This design was run with a modified .lib file in place of the original IHP SG13G2 PDK's. Gate delays, capacitances and power were changed (see the excerpt below), so these are not the results of the original IHP SG13G2. The PDK's .lef, .gds and wire RC files are unchanged.

==> config.mk <==
export PLATFORM = ihp-sg13g2
export DESIGN_NAME = cmp_unit
export DESIGN_NICKNAME = d
export VERILOG_FILES = /design/src/rtl/cmp_pkg.sv /design/src/rtl/cmp_pipe_stage.sv /design/src/rtl/cmp_unit.sv
export SDC_FILE = /design/constraint.sdc
export NUM_CORES = 1
export LEC_CHECK = 0
export ABC_AREA = 1
export BUFFER_PORTS_ARGS = -buffer_cell sg13g2_buf_2
export CAP_MARGIN = 30
export CORE_UTILIZATION = 44
export CTS_BUF_LIST = sg13g2_buf_8
export CTS_CLUSTER_DIAMETER = 120
export DETAILED_ROUTE_END_ITERATION = 10
export LIB_FILES = /design/modified/sg13g2_stdcell_typ_1p20V_25C.lib
export PLACE_DENSITY = 0.8
export SLEW_MARGIN = 0
export SYNTH_ARGS = -nofsm -noshare
export SYNTH_HDL_FRONTEND = slang
export SYNTH_SLANG_ARGS = --single-unit
==> constraint.sdc <==
create_clock -name clk -period 0.9 [get_ports clk]
set_clock_uncertainty 0.1 [all_clocks]
set_input_delay 0.18 -clock clk [delete_from_list [all_inputs] [get_ports clk]]
set_output_delay 0.18 -clock clk [all_outputs]
set_load 0.05 [all_outputs]
==> src/rtl/cmp_pkg.sv <==
// Shared types and helpers for the RISC-V branch/SLT compare unit.
package cmp_pkg;

    localparam int CMP_MAX_STAGES = 4;

    typedef enum logic [2:0] {
        CMP_EQ   = 3'b000,
        CMP_NE   = 3'b001,
        CMP_RSV2 = 3'b010,
        CMP_RSV3 = 3'b011,
        CMP_LT   = 3'b100,
        CMP_GE   = 3'b101,
        CMP_LTU  = 3'b110,
        CMP_GEU  = 3'b111
    } cmp_op_e;

    function automatic logic is_signed(input cmp_op_e op);
        return (op == CMP_LT) || (op == CMP_GE);
    endfunction

    function automatic logic is_reserved(input cmp_op_e op);
        return (op == CMP_RSV2) || (op == CMP_RSV3);
    endfunction

    // Maps the unsigned eq/lt pair onto the requested condition; reserved ops read as false.
    function automatic logic cmp_flag(input cmp_op_e op, input logic eq, input logic lt);
        logic f;
        case (op)
            CMP_EQ:  f = eq;
            CMP_NE:  f = ~eq;
            CMP_LT:  f = lt;
            CMP_GE:  f = ~lt;
            CMP_LTU: f = lt;
            CMP_GEU: f = ~lt;
            default: f = 1'b0;
        endcase
        return f;
    endfunction

endpackage

==> src/rtl/cmp_pipe_stage.sv <==
// One elastic pipeline slice: a valid bit plus a W-bit payload with load enable and flush.
module cmp_pipe_stage
    import cmp_pkg::*;
#(
    parameter int W = 8
) (
    input  logic         clk,
    input  logic         rst_n,
    input  logic         flush_i,
    input  logic         load_i,
    input  logic         valid_i,
    input  logic [W-1:0] data_i,
    output logic         valid_o,
    output logic [W-1:0] data_o
);

    logic         valid_d, valid_q;
    logic [W-1:0] data_d, data_q;

    // Payload only moves on a real beat so a held or drained slice keeps its last value.
    always_comb begin
        valid_d = valid_q;
        data_d  = data_q;
        if (load_i) begin
            valid_d = valid_i;
            if (valid_i) begin
                data_d = data_i;
            end
        end
        if (flush_i) begin
            valid_d = 1'b0;
        end
    end

    always_ff @(posedge clk or negedge rst_n) begin
        if (!rst_n) begin
            valid_q <= 1'b0;
            data_q  <= '0;
        end else begin
            valid_q <= valid_d;
            data_q  <= data_d;
        end
    end

    assign valid_o = valid_q;
    assign data_o  = data_q;

endmodule

==> src/rtl/cmp_unit.sv <==
// Pipelined branch-condition / SLT compare unit with valid/ready back-pressure,
// in-order tag sideband and synchronous flush.
module cmp_unit
    import cmp_pkg::*;
#(
    parameter int XLEN   = 32,
    parameter int STAGES = 2,
    parameter int TAG_W  = 5
) (
    input  logic             clk,
    input  logic             rst_n,
    input  logic             flush_i,
    input  logic             valid_i,
    output logic             ready_o,
    input  logic [2:0]       op_i,
    input  logic [XLEN-1:0]  a_i,
    input  logic [XLEN-1:0]  b_i,
    input  logic [TAG_W-1:0] tag_i,
    output logic             valid_o,
    input  logic             ready_i,
    output logic             flag_o,
    output logic [XLEN-1:0]  result_o,
    output logic             err_o,
    output logic [TAG_W-1:0] tag_o
);

    localparam int H   = XLEN / 2;
    localparam int PW1 = 3 + TAG_W + 4;  // {op, tag, eq_hi, lt_hi, eq_lo, lt_lo}
    localparam int PW2 = TAG_W + 2;      // {tag, flag, err}

    if ((XLEN % 2) != 0 || XLEN < 8) begin : g_chk_xlen
        $error("cmp_unit: XLEN must be even and at least 8");
    end
    if (STAGES < 1 || STAGES > CMP_MAX_STAGES) begin : g_chk_stages
        $error("cmp_unit: STAGES must be within 1..CMP_MAX_STAGES");
    end

    cmp_op_e         op_in;
    logic [XLEN-1:0] a_m, b_m;
    logic            eq_hi, lt_hi, eq_lo, lt_lo;

    // Flipping both MSBs turns a signed order into an unsigned one, so no subtractor is needed.
    always_comb begin
        op_in = cmp_op_e'(op_i);
        a_m   = a_i;
        b_m   = b_i;
        if (is_signed(op_in)) begin
            a_m[XLEN-1] = ~a_i[XLEN-1];
            b_m[XLEN-1] = ~b_i[XLEN-1];
        end
        eq_hi = (a_m[XLEN-1:H] == b_m[XLEN-1:H]);
        lt_hi = (a_m[XLEN-1:H] <  b_m[XLEN-1:H]);
        eq_lo = (a_m[H-1:0] == b_m[H-1:0]);
        lt_lo = (a_m[H-1:0] <  b_m[H-1:0]);
    end

    logic [STAGES-1:0] vld;
    logic [STAGES-1:0] adv;
    logic              adv_c;

    // A slice may load when it is empty or the slice after it is advancing too.
    always_comb begin
        adv_c           = ~vld[STAGES-1] | ready_i;
        adv             = '0;
        adv[STAGES-1]   = adv_c;
        for (int k = STAGES - 2; k >= 0; k--) begin
            adv_c  = ~vld[k] | adv_c;
            adv[k] = adv_c;
        end
    end

    logic [PW2-1:0] tail_pl;

    if (STAGES == 1) begin : g_one
        logic           eq_full, lt_full;
        logic [PW2-1:0] pl_d;

        always_comb begin
            eq_full = eq_hi & eq_lo;
            lt_full = lt_hi | (eq_hi & lt_lo);
            pl_d    = {tag_i, cmp_flag(op_in, eq_full, lt_full), is_reserved(op_in)};
        end

        cmp_pipe_stage #(.W(PW2)) u_st0 (
            .clk     (clk),
            .rst_n   (rst_n),
            .flush_i (flush_i),
            .load_i  (adv[0]),
            .valid_i (valid_i),
            .data_i  (pl_d),
            .valid_o (vld[0]),
            .data_o  (tail_pl)
        );
    end else begin : g_multi
        logic [PW1-1:0]   p1_d, p1_q;
        logic [PW2-1:0]   p2_d;
        logic [PW2-1:0]   pl_q [1:STAGES-1];
        cmp_op_e          op_p1;
        logic [TAG_W-1:0] tag_p1;
        logic             eq_p1, lt_p1;

        assign p1_d = {op_i, tag_i, eq_hi, lt_hi, eq_lo, lt_lo};

        cmp_pipe_stage #(.W(PW1)) u_st0 (
            .clk     (clk),
            .rst_n   (rst_n),
            .flush_i (flush_i),
            .load_i  (adv[0]),
            .valid_i (valid_i),
            .data_i  (p1_d),
            .valid_o (vld[0]),
            .data_o  (p1_q)
        );

        // Second stage folds the half-word results into one eq/lt pair and decodes the condition.
        always_comb begin
            op_p1  = cmp_op_e'(p1_q[PW1-1 -: 3]);
            tag_p1 = p1_q[4 +: TAG_W];
            eq_p1  = p1_q[3] & p1_q[1];
            lt_p1  = p1_q[2] | (p1_q[3] & p1_q[0]);
            p2_d   = {tag_p1, cmp_flag(op_p1, eq_p1, lt_p1), is_reserved(op_p1)};
        end

        for (genvar k = 1; k < STAGES; k++) begin : g_st
            logic [PW2-1:0] din;

            if (k == 1) begin : g_first
                assign din = p2_d;
            end else begin : g_delay
                assign din = pl_q[k-1];
            end

            cmp_pipe_stage #(.W(PW2)) u_st (
                .clk     (clk),
                .rst_n   (rst_n),
                .flush_i (flush_i),
                .load_i  (adv[k]),
                .valid_i (vld[k-1]),
                .data_i  (din),
                .valid_o (vld[k]),
                .data_o  (pl_q[k])
            );
        end

        assign tail_pl = pl_q[STAGES-1];
    end

    assign ready_o  = adv[0];
    assign valid_o  = vld[STAGES-1];
    assign tag_o    = tail_pl[PW2-1 -: TAG_W];
    assign flag_o   = tail_pl[1];
    assign err_o    = tail_pl[0];
    assign result_o = {{(XLEN-1){1'b0}}, tail_pl[1]};

endmodule

==> ihp-sg13g2_excerpts/config.mk <==
# Excerpt of ihp-sg13g2/config.mk
# The design's config.mk overrides what is set with ?=.
export DONT_USE_CELLS += \
sg13g2_lgcp_1 \
sg13g2_sighold \
sg13g2_slgcp_1 \
sg13g2_dfrbp_2
export MIN_ROUTING_LAYER    ?= Metal2
export MAX_ROUTING_LAYER    ?= Metal5
==> ihp-sg13g2_excerpts/tech.lef <==
# Excerpt of ihp-sg13g2/lef/sg13g2_tech.lef
LAYER Metal2
  TYPE ROUTING ;
  DIRECTION VERTICAL ;
  PITCH 0.48 ;
  WIDTH 0.20 ;
END Metal2
LAYER Metal3
  TYPE ROUTING ;
  DIRECTION HORIZONTAL ;
  PITCH 0.42 ;
  WIDTH 0.20 ;
END Metal3
LAYER Metal4
  TYPE ROUTING ;
  DIRECTION VERTICAL ;
  PITCH 0.48 ;
  WIDTH 0.20 ;
END Metal4
LAYER Metal5
  TYPE ROUTING ;
  DIRECTION HORIZONTAL ;
  PITCH 0.42 ;
  WIDTH 0.20 ;
END Metal5
# Excerpt of ihp-sg13g2/lef/sg13g2_stdcell.lef
SITE CoreSite
  CLASS CORE ;
  SIZE 0.48 BY 3.78 ;
END CoreSite
==> ihp-sg13g2_excerpts/setRC.tcl <==
# Excerpt of ihp-sg13g2/setRC.tcl
# Resistance in kohm and capacitance in pF, per um of wire. Final timing uses extracted values instead.
set_layer_rc -layer Metal2 -resistance 2.53519E-03 -capacitance 1.69121E-04
set_layer_rc -layer Metal3 -resistance 1.54329E-03 -capacitance 1.82832E-04
set_layer_rc -layer Metal4 -resistance 6.31424E-04 -capacitance 1.66454E-04
set_layer_rc -layer Metal5 -resistance 6.84051E-04 -capacitance 8.57431E-05
set_wire_rc -signal -resistance 2.07259E-03 -capacitance 1.73072E-04
set_wire_rc -clock -resistance 2.48603E-03 -capacitance 1.44812E-04
==> ihp-sg13g2_excerpts/modified/cells.lib <==
/* modified .lib: these are not the original PDK's values */
/* Excerpt of the modified library that the flow read. Cells: for some kinds of gate, the type with
   the most instances after synthesis. It also covers part of the worst setup path after synthesis.
   Delay tables are given for some arcs of that path, cut to the rows and columns near its slews and
   loads. Where several tables fit an arc's edges, the slowest sets its delay; tables that set no
   delay on this path are left out. Further tables are examples, with their first few index points
   only. Everything else is left out. */
/* /design/modified/sg13g2_stdcell_typ_1p20V_25C.lib (modified) */
library (sg13g2_stdcell_typ_1p20V_25C) {
  delay_model : table_lookup;
  capacitive_load_unit (1,pf);
  leakage_power_unit : "1pW";
  time_unit : "1ns";
  voltage_unit : "1V";
  nom_voltage : 1.2;
  power_lut_template (POWER_7x7ds1) {
    variable_1 : input_transition_time;
    variable_2 : total_output_net_capacitance;
  }
  lu_table_template (TIMING_DELAY_7x7ds1) {
    variable_1 : input_net_transition;
    variable_2 : total_output_net_capacitance;
  }
  power_lut_template (passive_POWER_7x1ds1) {
    variable_1 : input_transition_time;
  }
  cell (sg13g2_a21oi_1) {
    area : 9.072;
    cell_leakage_power : 129.359;
    pin (Y) {
      direction : "output";
      function : "!((A1*A2)+B1)";
      max_capacitance : 0.3;
      timing () {
        related_pin : "A1";
        timing_sense : negative_unate;
        timing_type : combinational;
        cell_rise (TIMING_DELAY_7x7ds1) {
          index_1 ("0.0186, 0.0966");
          index_2 ("0.001, 0.0234");
          values ( \
            "0.0581686, 0.221592", \
            "0.0900833, 0.261841" \
          );
        }
      }
    }
    pin (A1) {
      direction : "input";
      capacitance : 0.00265225;
    }
    pin (A2) {
      direction : "input";
      capacitance : 0.00268355;
    }
    pin (B1) {
      direction : "input";
      capacitance : 0.0025329;
    }
  }
  cell (sg13g2_buf_1) {
    area : 7.2576;
    cell_leakage_power : 254.832;
    pin (X) {
      direction : "output";
      function : "A";
      max_capacitance : 0.3;
    }
    pin (A) {
      direction : "input";
      capacitance : 0.00192388;
    }
  }
  cell (sg13g2_buf_8) {
    area : 23.5872;
    pin (X) {
      direction : "output";
      function : "A";
      max_capacitance : 2.4;
      timing () {
        related_pin : "A";
        timing_sense : positive_unate;
        timing_type : combinational;
        cell_rise (TIMING_DELAY_7x7ds1) {
          index_1 ("0.0186, 0.0966");
          index_2 ("0.001, 0.1872");
          values ( \
            "0.0843643, 0.194354", \
            "0.141455, 0.253219" \
          );
        }
      }
    }
    pin (A) {
      direction : "input";
      capacitance : 0.00728091;
    }
  }
  cell (sg13g2_dfrbpq_1) {
    area : 48.9888;
    cell_leakage_power : 1097.61;
    pin (Q) {
      direction : "output";
      function : "IQ";
      max_capacitance : 0.3;
      timing () {
        related_pin : "CLK";
        timing_sense : non_unate;
        timing_type : rising_edge;
        cell_rise (TIMING_DELAY_7x7ds1) {
          index_1 ("0.0186, 0.0966");
          index_2 ("0.039, 0.0648, 0.108");
          values ( \
            "0.328441, 0.41756, 0.565792", \
            "0.375886, 0.464561, 0.612891" \
          );
        }
      }
    }
    pin (CLK) {
      direction : "input";
      capacitance : 0.00249271;
      internal_power () {
        rise_power (passive_POWER_7x1ds1) {
          index_1 ("0.0186, 0.0966, 0.174");
          values ( \
            "0.00994212, 0.00959445, 0.00961821" \
          );
        }
      }
    }
    pin (D) {
      direction : "input";
      capacitance : 0.00127766;
    }
    pin (RESET_B) {
      direction : "input";
      capacitance : 0.00457799;
    }
    ff (IQ,IQN) {
      clear : "RESET_B'";
      clocked_on : "CLK";
      next_state : "D";
    }
  }
  cell (sg13g2_inv_1) {
    area : 5.4432;
    cell_leakage_power : 93.2447;
    pin (Y) {
      direction : "output";
      function : "!(A)";
      max_capacitance : 0.3;
      timing () {
        related_pin : "A";
        timing_sense : negative_unate;
        timing_type : combinational;
        cell_rise (TIMING_DELAY_7x7ds1) {
          index_1 ("0.0186, 0.0966");
          index_2 ("0.001, 0.0234, 0.039");
          values ( \
            "0.0215929, 0.0891417, 0.134544", \
            "0.0418251, 0.133748, 0.180959" \
          );
        }
      }
      internal_power () {
        related_pin : "A";
        rise_power (POWER_7x7ds1) {
          index_1 ("0.0186, 0.0966");
          index_2 ("0.001, 0.0234, 0.039");
          values ( \
            "0.000895838, 0.00115199, 0.00114847", \
            "0.000895573, 0.0010094, 0.00105463" \
          );
        }
      }
    }
    pin (A) {
      direction : "input";
      capacitance : 0.00212191;
    }
  }
  cell (sg13g2_mux2_1) {
    area : 18.144;
    cell_leakage_power : 327.631;
    pin (X) {
      direction : "output";
      function : "(!S*A0)+(S*A1)";
      max_capacitance : 0.3;
      timing () {
        related_pin : "S";
        timing_sense : negative_unate;
        timing_type : combinational;
        when : "(A0 * !A1)";
        cell_fall (TIMING_DELAY_7x7ds1) {
          index_1 ("0.0186, 0.0966, 0.174");
          index_2 ("0.001, 0.0234");
          values ( \
            "0.205138, 0.302932", \
            "0.254548, 0.352236", \
            "0.286034, 0.383546" \
          );
        }
      }
    }
    pin (A0) {
      direction : "input";
      capacitance : 0.00250249;
    }
    pin (A1) {
      direction : "input";
      capacitance : 0.00259615;
    }
    pin (S) {
      direction : "input";
      capacitance : 0.00454528;
    }
  }
  cell (sg13g2_nand2_1) {
    area : 7.2576;
    cell_leakage_power : 90.9951;
    pin (Y) {
      direction : "output";
      function : "!(A*B)";
      max_capacitance : 0.3;
      internal_power () {
        related_pin : "B";
        rise_power (POWER_7x7ds1) {
          index_1 ("0.0186, 0.0966, 0.174");
          index_2 ("0.001, 0.0234, 0.039");
          values ( \
            "0.00189897, 0.0020426, 0.00201857", \
            "0.00175046, 0.00191008, 0.00191514", \
            "0.00186371, 0.00185004, 0.00188617" \
          );
        }
      }
    }
    pin (A) {
      direction : "input";
      capacitance : 0.00207787;
    }
    pin (B) {
      direction : "input";
      capacitance : 0.00214425;
    }
  }
  cell (sg13g2_nand2_2) {
    area : 10.8864;
    pin (Y) {
      direction : "output";
      function : "!(A*B)";
      max_capacitance : 0.6;
      timing () {
        related_pin : "A";
        timing_sense : negative_unate;
        timing_type : combinational;
        cell_rise (TIMING_DELAY_7x7ds1) {
          index_1 ("0.3294, 0.6408");
          index_2 ("0.001, 0.0468");
          values ( \
            "0.0504441, 0.1852", \
            "0.0602367, 0.250211" \
          );
        }
      }
    }
    pin (A) {
      direction : "input";
      capacitance : 0.00402597;
    }
    pin (B) {
      direction : "input";
      capacitance : 0.00411345;
    }
  }
  cell (sg13g2_o21ai_1) {
    area : 9.072;
    cell_leakage_power : 198.825;
    pin (Y) {
      direction : "output";
      function : "!((A1+A2)*B1)";
      max_capacitance : 0.3;
      timing () {
        related_pin : "A1";
        timing_sense : negative_unate;
        timing_type : combinational;
        cell_rise (TIMING_DELAY_7x7ds1) {
          index_1 ("0.0186, 0.0966");
          index_2 ("0.001, 0.0234");
          values ( \
            "0.0761993, 0.254935", \
            "0.108697, 0.291876" \
          );
        }
      }
    }
    pin (A1) {
      direction : "input";
      capacitance : 0.00246123;
    }
    pin (A2) {
      direction : "input";
      capacitance : 0.00243864;
    }
    pin (B1) {
      direction : "input";
      capacitance : 0.00234303;
    }
  }
  cell (sg13g2_tielo) {
    area : 7.2576;
    cell_leakage_power : 104.705;
    pin (L_LO) {
      direction : "output";
      function : "0";
    }
  }
  cell (sg13g2_xnor2_1) {
    area : 14.5152;
    cell_leakage_power : 286.307;
    pin (Y) {
      direction : "output";
      function : "!(A^B)";
      max_capacitance : 0.3;
      timing () {
        related_pin : "A";
        timing_sense : non_unate;
        timing_type : combinational;
        cell_rise (TIMING_DELAY_7x7ds1) {
          index_1 ("0.0186, 0.0966");
          index_2 ("0.001, 0.0234");
          values ( \
            "0.0783304, 0.268438", \
            "0.11799, 0.31476" \
          );
        }
      }
    }
    pin (A) {
      direction : "input";
      capacitance : 0.00584666;
    }
    pin (B) {
      direction : "input";
      capacitance : 0.00529184;
    }
  }
}
The following results are with the modified .lib, not the original.
# Use of the excerpt's cells after synthesis
# cell_type count area_um2
set synth_cell_usage {}
lappend synth_cell_usage {nand2_1 106 769.3}
lappend synth_cell_usage {inv_1 79 430.0}
lappend synth_cell_usage {buf_1 32 232.2}
lappend synth_cell_usage {dfrbpq_1 21 1028.8}
lappend synth_cell_usage {o21ai_1 15 136.1}
lappend synth_cell_usage {mux2_1 9 163.3}
lappend synth_cell_usage {nand2_2 2 21.8}
lappend synth_cell_usage {a21oi_1 2 18.1}
lappend synth_cell_usage {buf_8 1 23.6}
lappend synth_cell_usage {xnor2_1 1 14.5}
lappend synth_cell_usage {tielo 1 7.3}
lappend synth_cell_usage {{other types (8)} 72 689.5}
lappend synth_cell_usage {total 341 3534.5}

# Cell delays on the worst setup path before layout
# Ideal clock, no wire load.
dict set report synth_path_start {
  kind {reg-to-reg}
  launch_clock_arrival_ns 0.0000
}
# cell_type arc edges input_transition_ns load_cap_pF cell_delay_ns
set synth_arcs {}
lappend synth_arcs {dfrbpq_1 CLK->Q rise->rise 0.0000 0.0545 0.3706}
lappend synth_arcs {nand3_1 C->Y rise->fall 0.2822 0.0566 0.4190}
lappend synth_arcs {nand2_2 A->Y fall->rise 0.4148 0.0163 0.1031}
lappend synth_arcs {buf_8 A->X rise->rise 0.0921 0.0315 0.1564}
lappend synth_arcs {mux2_1 S->X rise->fall 0.0487 0.0013 0.2255}
dict set report synth_capture {
  arrival_ns 1.2745
  t_required_ns 0.6426
  setup_slack_ns -0.6319
}

The following results are with the modified .lib, not the original.
==> metrics <==
Setup CP Type=reg -> out; CP Max Fanout=3; Mapped Area=0.00353 mm2; GR Overflow Total=0; TAP cells=0; Ports=118; number of antenna repair diodes=0; WHS=45.8 ps; register area share after synthesis=0.291; minimum clock period=1110 ps; outcome=finished with violations; buffers added on ports=86; Post-CTS Hold Buffers=0; RSZ-0062 raised after global routing=true; Setup crit start kind=flip-flop; peak supply drop=4390 uV; Metal2 WL=4940 um; worst-skew pair later-pin latency=220 ps; Final period util=1.23; Routed Antenna Nets=0; WL final=8180 um; Starting Density=0.455; Final Hold Fails=0; CTS clk-pin slew, worst paths=40 ps; PD cells=566 mW/mm2; core area=0.00776 mm2; CTS root buffer=buf_8; final core occ=0.619; final slew viol count=0; Via density=4.44; initial DRC count=52; first-pass GRT wire length=12600 um; final RePlAce weighted congestion=0.568; residual DRC count=0; HPWL after DPL=6960 um; Metal4 WL=170 um; Max Freq=0.900 GHz; layout cell share with drive strength beyond 1=0.240; routed length on Metal3=3070 um; Syn-to-layout area delta=35.9%; mean area per synthesized cell=10.4 um2; Leak Pwr=378 nW; vias in the first global route=2082; Die Width=125 um; gr usage total=0.0701; Distinct cells, synth=19; maximum buffer depth of the clock tree=2; TritonCTS clock tree=built; Syn. warnings=1; CP arrival=830 ps; via count=2049; antenna violations before repair=0; worst hold path class=in -> reg; Final Cell Area=0.00480 mm2; Seq cells post-synth=21; DRT Pass-1 Iters=4; setup ws final=-211 ps; Req. time, crit path=620 ps; DR WL/cell=17.7 um; Slew HR=0.941; Crit. End Element=primary output; # setup viols final=25; Die Footprint=0.0155 mm2; Placement Setup Slack=-203 ps; NumNets Final=538; CTS Sinks=21; largest net degree at the start of global routing=8; failing checks=negative setup slack; worst slew pin tran=147 ps; Area after DPL=0.00443 mm2; max_cap viols=0; Row Count=23; setup_tns=-2530 ps; Num CTS Buffers=5; H-tree level count=2; Die Span Y=125 um; Cells after Synth=341; pins over their fanout limit=0
metrics by stage:
step / power [mW] / std cells
floorplan: 1.84 / 371
global placement: 2.01 / 444
detailed placement: 2.03 / 444
CTS: 2.70 / 455
global route: 2.86 / 462
finish: 2.72 / 462
Yosys cell counts, drive strengths merged:
library cell / instances / area [um2]
a21o: 1 / 12.7
a21oi: 2 / 18.1
buf: 33 / 256
dfrbpq: 21 / 1030
inv: 82 / 455
mux2: 10 / 183
nand2: 108 / 791
nand2b: 37 / 336
nand3: 20 / 181
nand3b: 3 / 38.1
nand4: 7 / 76.2
o21ai: 15 / 136
tielo: 1 / 7.26
xnor2: 1 / 14.5
registers in the layout, summed over array words and instances (netlist names):
register / cells
g_multi.u_st0.data_o: 12
g_multi.g_st.u_st.valid_o: 1
g_multi.u_st0.valid_o: 1
g_multi.g_st.u_st.data_o: 7
timing repair:
action / 4_1_cts / 5_1_grt
setup buffers: 3 / 8
resized for setup: 24 / 6
endpoints found under the setup margin: 29 / 31
pin swaps: 5 / 1
final cells by class:
cell class,count,area (um2)
fill,473,2960
tie,31,225
clock inverter,3,16.3
timing repair buffer,116,1150
clock buffer,5,118
multi-input combinational,204,1790
inverter,82,461
sequential,21,1040
placed cells by master, fill, tap and decap left out:
master / count
xnor2_1: 1
inv_4: 2
inv_2: 2
nand2_2: 2
o21ai_1: 15
mux2_2: 1
dfrbpq_1: 14
buf_1: 24
nand3b_1: 3
mux2_1: 9
nand2_1: 106
buf_2: 82
inv_1: 81
nand2b_1: 37
dfrbpq_2: 7
nand4_1: 7
a21o_1: 1
nand3_1: 20
a21oi_1: 2
buf_8: 15
tielo: 31
worst max-delay path, stage by stage (launching register included):
cell and delay (ps):
dfrbpq_2 240, nand3_1 70, buf_2 150, buf_8 150
cells by family (layout without fill, tap and decap cells):
| family | after synthesis | after routing | synth area share |
|---|---|---|---|
| flip-flops | 21 | 21 | 0.291 |
| buffers and inverters | 115 | 206 | 0.201 |
| XOR/XNOR | 1 | 1 | 0.00411 |
| multiplexers | 10 | 10 | 0.0518 |
| AO/OA/AOI/OAI | 18 | 18 | 0.0472 |
| other | 1 | 31 | 0.00205 |
| AND/OR/NAND/NOR | 175 | 175 | 0.402 |
report_power, final:
group          switching (mW)  internal [mW]  total (mW)
sequential             0.0499           1.27        1.32
clock                   0.224          0.336       0.560
combinational           0.488          0.355       0.842
total                   0.762           1.96        2.72
metal layers:
metal	track usage	up-vias	share of wire
Metal1	-	1206	-
Metal2	0.192	814	0.60
Metal3	0.100	29	0.38
Metal4	0	0	0.021
Metal5	0	-	0
final timing paths:
| check | end | slack [ps] | start | depth (start not counted) |
|---|---|---|---|---|
| max in group asynchronous | g_multi.g_st[1].u_st.data_o[3] | 230 | rst_n | 2 |
| hold / removal | g_multi.u_st0.valid_o | 50 | flush_i | 2 |
| min in group asynchronous | g_multi.g_st[1].u_st.data_o[4] | 180 | rst_n | 1 |
| setup reg to reg | g_multi.u_st0.data_o[0] | -190 | g_multi.g_st[1].u_st.valid_o | 11 |
| setup / recovery | ready_o | -210 | g_multi.g_st[1].u_st.valid_o | 3 |
| hold reg to reg | g_multi.u_st0.data_o[2] | 220 | g_multi.u_st0.data_o[2] | 2 |
Power figures use the tool's default switching activity.
